<file path="config.mk">
export PLATFORM = asap7
export DESIGN_NAME = seq_shift_add_multiplier
export DESIGN_NICKNAME = d
export VERILOG_FILES = /design/src/rtl/seq_shift_add_multiplier.sv
export SDC_FILE = /design/constraint.sdc
export NUM_CORES = 1
export LEC_CHECK = 0
export BUFFER_PORTS_ARGS = -buffer_cell BUFx4_ASAP7_75t_R
export CORE_MARGIN = 1
export CORE_UTILIZATION = 35
export CORNER = WC
export DETAILED_ROUTE_END_ITERATION = 7
export GPL_TIMING_DRIVEN = 0
export PLACE_DENSITY = 0.66
export SYNTH_ARGS = -nofsm -noshare
export SYNTH_HDL_FRONTEND = slang
export SYNTH_SLANG_ARGS = --single-unit
</file>
<file path="constraint.sdc">
# times in ps, capacitances in fF
create_clock -name clk -period 624 [get_ports clk]
set_clock_uncertainty 5 [all_clocks]
set_input_delay 156 -clock clk [delete_from_list [all_inputs] [get_ports clk]]
set_output_delay 156 -clock clk [all_outputs]
set_load 5 [all_outputs]
</file>
<file path="src/rtl/seq_shift_add_multiplier.sv">
// Iterative shift-and-add multiplier.
// Each RUN cycle adds one partial product, so a result takes WIDTH cycles
// after acceptance. With SIGNED=1 the operands are converted to
// sign-magnitude form. The unsigned magnitudes are multiplied, and the
// product is negated at the end when the operand signs differ.
module seq_shift_add_multiplier #(
  parameter int WIDTH  = 8,
  parameter int SIGNED = 0
) (
  input  logic                 clk,
  input  logic                 rst,
  input  logic                 start,
  input  logic [WIDTH-1:0]     a,
  input  logic [WIDTH-1:0]     b,
  output logic                 busy,
  output logic                 done,
  output logic [2*WIDTH-1:0]   p
);

  localparam int CW = $clog2(WIDTH);

  typedef enum logic [1:0] {
    ST_IDLE,
    ST_RUN,
    ST_DONE
  } state_t;

  state_t               state_q, state_d;
  logic [WIDTH-1:0]     mcand_q, mcand_d;
  logic [WIDTH-1:0]     mplier_q, mplier_d;
  logic                 neg_q, neg_d;
  logic [2*WIDTH-1:0]   acc_q, acc_d;
  logic [CW-1:0]        cnt_q, cnt_d;
  logic [2*WIDTH-1:0]   p_q, p_d;
  logic                 busy_q, busy_d;
  logic                 done_q, done_d;
  logic [2*WIDTH-1:0]   addend;
  logic [2*WIDTH-1:0]   sum;

  // Magnitude of an operand. The most negative value maps to 2^(WIDTH-1),
  // which still fits in WIDTH unsigned bits.
  function automatic logic [WIDTH-1:0] magnitude(input logic [WIDTH-1:0] x);
    if ((SIGNED != 0) && x[WIDTH-1]) begin
      return -x;
    end
    return x;
  endfunction

  // Restore the sign of the product in 2*WIDTH-bit two's complement.
  function automatic logic [2*WIDTH-1:0] apply_sign(input logic [2*WIDTH-1:0] x,
                                                    input logic n);
    return n ? -x : x;
  endfunction

  // Next-state logic: accept in IDLE/DONE, then run one partial product per cycle
  always_comb begin
    state_d  = state_q;
    mcand_d  = mcand_q;
    mplier_d = mplier_q;
    neg_d    = neg_q;
    acc_d    = acc_q;
    cnt_d    = cnt_q;
    p_d      = p_q;
    done_d   = 1'b0;
    addend   = mplier_q[0] ? ({{WIDTH{1'b0}}, mcand_q} << cnt_q) : '0;
    sum      = acc_q + addend;
    case (state_q)
      ST_IDLE, ST_DONE: begin
        if (start) begin
          mcand_d  = magnitude(a);
          mplier_d = magnitude(b);
          neg_d    = (SIGNED != 0) ? (a[WIDTH-1] ^ b[WIDTH-1]) : 1'b0;
          acc_d    = '0;
          cnt_d    = '0;
          state_d  = ST_RUN;
        end else begin
          state_d  = ST_IDLE;
        end
      end
      ST_RUN: begin
        acc_d    = sum;
        mplier_d = mplier_q >> 1;
        cnt_d    = cnt_q + 1'b1;
        if (cnt_q == CW'(WIDTH - 1)) begin
          p_d     = apply_sign(sum, neg_q);
          done_d  = 1'b1;
          state_d = ST_DONE;
        end
      end
      default: begin
        state_d = ST_IDLE;
      end
    endcase
    busy_d = (state_d == ST_RUN);
  end

  // State and datapath registers; reset clears everything, asynchronously
  always_ff @(posedge clk or posedge rst) begin
    if (rst) begin
      state_q  <= ST_IDLE;
      mcand_q  <= '0;
      mplier_q <= '0;
      neg_q    <= 1'b0;
      acc_q    <= '0;
      cnt_q    <= '0;
      p_q      <= '0;
      busy_q   <= 1'b0;
      done_q   <= 1'b0;
    end else begin
      state_q  <= state_d;
      mcand_q  <= mcand_d;
      mplier_q <= mplier_d;
      neg_q    <= neg_d;
      acc_q    <= acc_d;
      cnt_q    <= cnt_d;
      p_q      <= p_d;
      busy_q   <= busy_d;
      done_q   <= done_d;
    end
  end

  assign busy = busy_q;
  assign done = done_q;
  assign p    = p_q;

endmodule
</file>
[After elaboration in Yosys (flattened, before gate mapping)]
Cells that the tools add are included.
Word-level totals
  bits in registers: 55
  input bits: 19
  output and inout port bits: 18
  logic and storage cells: 34
Cells by class
  add/sub/neg operators: 2
  equal/unequal tests: 5
  shift-type cells: 1
  mux-type cells: 12
  reduce and logical (&&, ||, !) cells: 6
Operator list (number)
  $mux W16: 2
  $pmux W16 S2: 1
  $add A16 B16 Y16: 1
  $pmux W8 S2: 1
  $shl A8 B3 Y16: 1
  $mux W8: 1
  $pmux W3 S2: 1
  $reduce_and A2 Y1: 3
  $eq A2 B1 Y1 const B: 2
  $pmux W2 S2: 1
  $add A3 B1 Y3 const B: 1
  $eq A3 B3 Y1 const B: 1
  $mux W1: 3
  $mux W3: 1
  $eq A2 B2 Y1 const B: 1
  $logic_not A2 Y1: 1
  $mux W2: 1
  $ne A2 B2 Y1 const B: 1
  $reduce_bool A2 Y1: 1
  $reduce_or A2 Y1: 1

[Longest topological paths before layout]
  depth after elaboration: 4
  depth in mapped cells: 13
  mapped depth without buffers: 10

[Worst setup path before layout]
Ideal clock, no wire load.
  path type: register to register
  start point: reg cnt_q[1]
  end point: reg acc_q[13]
  library setup time: 33.0 ps
  arrival time: 585.4 ps
  path slack: 0.6 ps
  cell stages (with the launch flop): 13
  buffers on the path: 3
  cell sequence: DFFASRHQNx1 -> BUFx6f -> BUFx3 -> OA211x2 -> NOR3x1 -> AOI211x1 -> MAJx2 -> OR3x1 -> AO21x1 -> AO31x2 -> XOR2x2 -> AO32x1 -> BUFx3
On the way
  longest elaborated chain between the ends: 4
Ends and longest elaborated chain
  start: declaration: line 33  | logic [CW-1:0] cnt_q, cnt_d;
  start signal: assignment: line 115  | cnt_q <= cnt_d;
  $shl A8 B3 Y16: line 65  | addend = mplier_q[0] ? ({{WIDTH{1'b0}}, mcand_q} << cnt_q) : '0;
  $mux W16: line 65
  $add A16 B16 Y16: line 66  | sum = acc_q + addend;
  $pmux W16 S2: line 67  | case (state_q)
  end signal: assignment: line 104  | acc_q <= '0;
  end signal: assignment: line 114  | acc_q <= acc_d;
  end: declaration: line 32  | logic [2*WIDTH-1:0] acc_q, acc_d;
Every way passes these cells.
A chain may end at the register's enable or synchronous reset.

[Worst setup path after layout]
  start point: reg cnt_q[1]
  end point: reg acc_q[14]
Same word-level chain as after synthesis.

==> flow_results.org <==
** Floorplanning
- For this configuration, the core starts out at a cell density of 0.3555.
- After floorplanning, the core was sized to cover ~150 um2.
- Number of primary I/O pins :: 37
- In this run the horizontal extent of the chip is 14.54 um.
- From bottom edge to top edge, the die measures 14.54 um.
- The initialized floorplan defines 46 standard-cell rows.
- The die covers 211.5 um2.

** Hold path
- The tightest min-delay check is of the reg2reg type.

** Placed design
- Counting tap cells, the placed design contains a total of between 500 and 600 instances.
- Buffers on Ports :: 36
- Gp weighted congestion :: about 0.54
- The wire-length estimate of the detail-placed layout is 857.5 um.

** STA
- Hold_ws :: 82.10 ps
- Number of hold-slack violations in the final timing report :: 0
- The worst pin sits at a relative slew slack of 0.6062.
- Adding up every negative setup slack in the final design gives -200.3 ps.
- Derived from the worst setup path, the maximum achievable clock frequency is 1533 MHz.
- Share of the cycle needed by the critical path after routing :: 1.045
- Total setup violations reported at the end of the flow :: 14
- Unrepaired setup endpoints after global routing :: true
- Final critical path time including I/O delays and setup :: 652.3 ps
- Final number of max-transition violations :: 0
- At the pin with the least slew margin, the transition time is 126.0 ps.
- After layout, the worst setup slack is -28.32 ps.

** CTS
- The tree is rooted in a BUFx4_ASAP7_75t_R.
- Clock tree from TritonCTS :: built
- Clock network latency to the later pin of the worst-skew pair :: 87 ps
- Maximum root-to-sink buffer count :: 2
- Post-CTS Hold Fix Bufs :: 0
- Counting the buffers created by CTS gives 5.
- Maximum level of the CTS H-tree :: 2
- Number of sinks handled by clock tree synthesis :: 53
- Clock-pin transition on the worst setup and hold timing paths :: 46 ps

** Drt
- Violation count after the first detailed-routing iteration :: between 80 and 90
- Final routed wirelength across all metal layers :: between 1 and 1.5 mm
- Antenna viol nets, final :: 0
- Detailed-router iteration count before antenna repair :: 4
- Per-cell routed wire length :: 1.767 um
- Summing over every cut layer, the via total after detailed routing is between 4000 and 5000.
- Vias per std cell :: around 6.5
- Drc violations :: 0

** Layout
- ANT cells :: 0
- Relative to the synthesized area, the layout overhead comes to 20.23%.
- Final-layout fill cell count :: 807
- Highest-count cells in the layout ignoring fill and taps :: 58 x INVx1_ASAP7_75t_R, 53 x DFFASRHQNx1_ASAP7_75t_R, 53 x TIEHIx1_ASAP7_75t_R, 41 x BUFx4_ASAP7_75t_R, 34 x AO21x1_ASAP7_75t_R
- After the last flow step, the layout net total stands at 543.
- Of the cells placed in the final design, the portion with a size suffix greater than 1 is 0.3943.
- The library cell used most frequently in the layout, excluding fill and tap cells, is INVx1_ASAP7_75t_R.
- The count of cells in the finished layout, fillers not included, comes to 617.

** Critical path
- Cell chain of the critical path :: BUFx3, NAND2x1, OA211x2, OR3x1, OA211x2, XNOR2x2, AND2x2, AOI211x1, OA221x2, XOR2x2, OAI22x1
- The slowest stage of the critical path is the DFFASRHQNx1_ASAP7_75t_R cell.
- Largest fanout on the critical path :: 5
- CP max stage delay :: 109 ps
- At the worst endpoint, the arrival time is 699 ps.
- Req. time, crit path :: 671 ps
- Critical path buffers and inverters :: 1
- The critical path is of the reg2reg type.
- Most Frequent Cell on Critical Path :: OA211x2_ASAP7_75t_R
- Critical path capture point type :: register
- Worst path top cell family by delay :: compound AO/OA/AOI/OAI gates
- Element type at the critical path start :: register

** Synthesis
- Post-synth top area share :: 0.3648
- Mapped cell area :: between 50 and 60 um2
- Counting flops and latches in the post-synthesis netlist gives 53.
- Mean post-synth cell area :: roughly 0.13 um2
- Of the total synthesized cell area, the portion taken by XOR and XNOR cells is 0.07016.
- For this run, the leading register cell type out of synthesis is DFFASRHQNx1_ASAP7_75t_R.
- The synthesized-area fraction occupied by ao, oa, aoi and oai cells came to 0.2632.
- Top cell type by total area after synthesis :: DFFASRHQNx1_ASAP7_75t_R
- For this run, asynchronously set or reset flops after synthesis account for 1.000.
- Synthesized-area fraction occupied by adder cells :: 0.01668
- Dominant combinational cell family by area after synthesis :: compound AO/OA/AOI/OAI gates
- Sequential element share of the synthesized area :: 0.3648
- Cells after Synth :: 414
- Ys Warns :: 1
- Counting distinct cell types in the post-synthesis netlist gives 42.
- Of the total synthesized cell area, the portion taken by AND, OR, NAND and NOR gates is 0.1978.
- Largest cells by area after synthesis :: DFFASRHQNx1_ASAP7_75t_R 36%, XNOR2x2_ASAP7_75t_R 5.8%, AO21x1_ASAP7_75t_R 5.7%

** Pwr
- Cell-internal power :: 383.4 uW
- Part of the total power dissipated in combinational logic :: 0.704
- Sequential share of power :: 0.237
- Switching pwr :: 288.4 uW
- Clk pwr share :: 0.059
- In this run the power density over the cells is 10160 nW/um2.
- The worst-case IR drop observed on VDD is 2.184 mV.
- Of the total power, the share spent switching nets is 0.4288.
- For this design the static power due to leakage is 0.6714 uW.

** Global routing
- The first global-routing pass estimated 1.763 mm of wire.
- Entering global routing, the biggest net connects 29 pins.
- Overall overflow remaining after global route :: 0
- Global routing usage summed across all routing layers :: 0.06365
- Vias in the first global route :: approximately 3600

** Run status
- The checks that failed: setup timing.
- Status :: finished, violations left

** Run
- The tool flagged a number of max-cap violations equal to 0.
-- logic make-up after synthesis --
logic type / count (synthesis)
compound gates: 125
xor+xnor: 24
simple gates: 119
flops: 53
fa+ha+maj: 7
buf+inv: 85
other cells: 1
-- state kept, by name (all words and copies together), names as in the netlist --
name      flops
acc_q        16
cnt_q         3
done          1
mcand_q       8
mplier_q      8
p            16
state_q       1
-- layer usage --
metal / vias up / global-route usage / routed length (um)
M7: - / 0 / 0
M1: 1587 / - / -
M6: 0 / 0 / 0
M5: 0 / 0.01253 / 21
M3: 171 / 0.1319 / 548
M4: 21 / 0.01596 / 74
M2: 2239 / 0.1474 / 445
-- power by group through the flow --
| stage | sequential, uW | combinational, uW | clock (uW) |
|---|---|---|---|
| floorplan | 157 | 388 | 0 |
| global placement | 161 | 446 | 0 |
| detailed placement | 161 | 451 | 0 |
| CTS | 159 | 457 | 41.1 |
| global route | 162 | 496 | 43.6 |
| finish | 159 | 474 | 39.7 |
-- area by class of cell --
| type | instances | area [um2] | area share |
|---|---|---|---|
| Tie cell | 53 | 2.318 | 0.03501 |
| Multi-Input combinational cell | 275 | 30.43 | 0.4596 |
| Tap cell | 92 | 2.683 | 0.04052 |
| Timing Repair Buffer | 52 | 5.118 | 0.07730 |
| Inverter | 61 | 2.741 | 0.04140 |
| Buffer | 23 | 2.070 | 0.03127 |
| Clock buffer | 6 | 0.5832 | 0.008809 |
| Sequential cell | 53 | 20.09 | 0.3035 |
| Clock inverter | 2 | 0.1750 | 0.002643 |
-- cell usage after synthesis, types with 3 or more instances --
master                    n
OA21x2_ASAP7_75t_R       26
DFFASRHQNx1_ASAP7_75t_R  53
OAI21x1_ASAP7_75t_R       4
AOI21x1_ASAP7_75t_R       4
AND3x1_ASAP7_75t_R       20
AO21x1_ASAP7_75t_R       36
OAI22x1_ASAP7_75t_R      10
INVx1_ASAP7_75t_R        59
AO32x1_ASAP7_75t_R       12
OR2x2_ASAP7_75t_R        13
BUFx6f_ASAP7_75t_R        3
BUFx2_ASAP7_75t_R        16
BUFx3_ASAP7_75t_R         4
OR3x1_ASAP7_75t_R        13
OR4x1_ASAP7_75t_R         3
XOR2x2_ASAP7_75t_R        3
XNOR2x2_ASAP7_75t_R      20
NOR2x1_ASAP7_75t_R       17
MAJx2_ASAP7_75t_R         7
OA211x2_ASAP7_75t_R      16
AND2x2_ASAP7_75t_R       23
AOI211x1_ASAP7_75t_R      4
NAND2x1_ASAP7_75t_R      19
AND4x1_ASAP7_75t_R        4
-- worst paths after layout --
| path | start | to | slack (ps) | cells past startpoint |
|---|---|---|---|---|
| min in group asynchronous | rst | mplier_q[4] | 94 | 2 |
| max in group asynchronous | rst | acc_q[1] | 409 | 3 |
| worst max-delay path | cnt_q[1] | acc_q[14] | -28 | 11 |
| worst min-delay path | acc_q[2] | acc_q[2] | 82 | 1 |
| worst max register to register | cnt_q[1] | acc_q[14] | -28 | 11 |
| worst min register to register | acc_q[2] | acc_q[2] | 82 | 1 |
-- stage by stage --
| stage | area [um2] | setup WS [ps] | util | power, uW |
|---|---|---|---|---|
| floorplan | 57.34 | 0.5851 | - | 545.1 |
| global placement | 63.70 | -33.00 | 0.4112 | 606.6 |
| detailed placement | 64.05 | -38.13 | 0.4134 | 611.7 |
| CTS | 65.16 | -24.93 | 0.4206 | 656.8 |
| global route | 66.21 | -42.11 | 0.4273 | 701.4 |
| finish | 66.21 | -28.32 | 0.4273 | 672.5 |
-- what timing repair did --
item | in CTS | in global routing
setup buffers | 2 | 12
pin swaps | 3 | 22
cloned | 0 | 1
setup endpoints to repair | 13 | 15
gates resized for setup | 6 | 6
No activity file was read; power rests on OpenSTA's default activity.
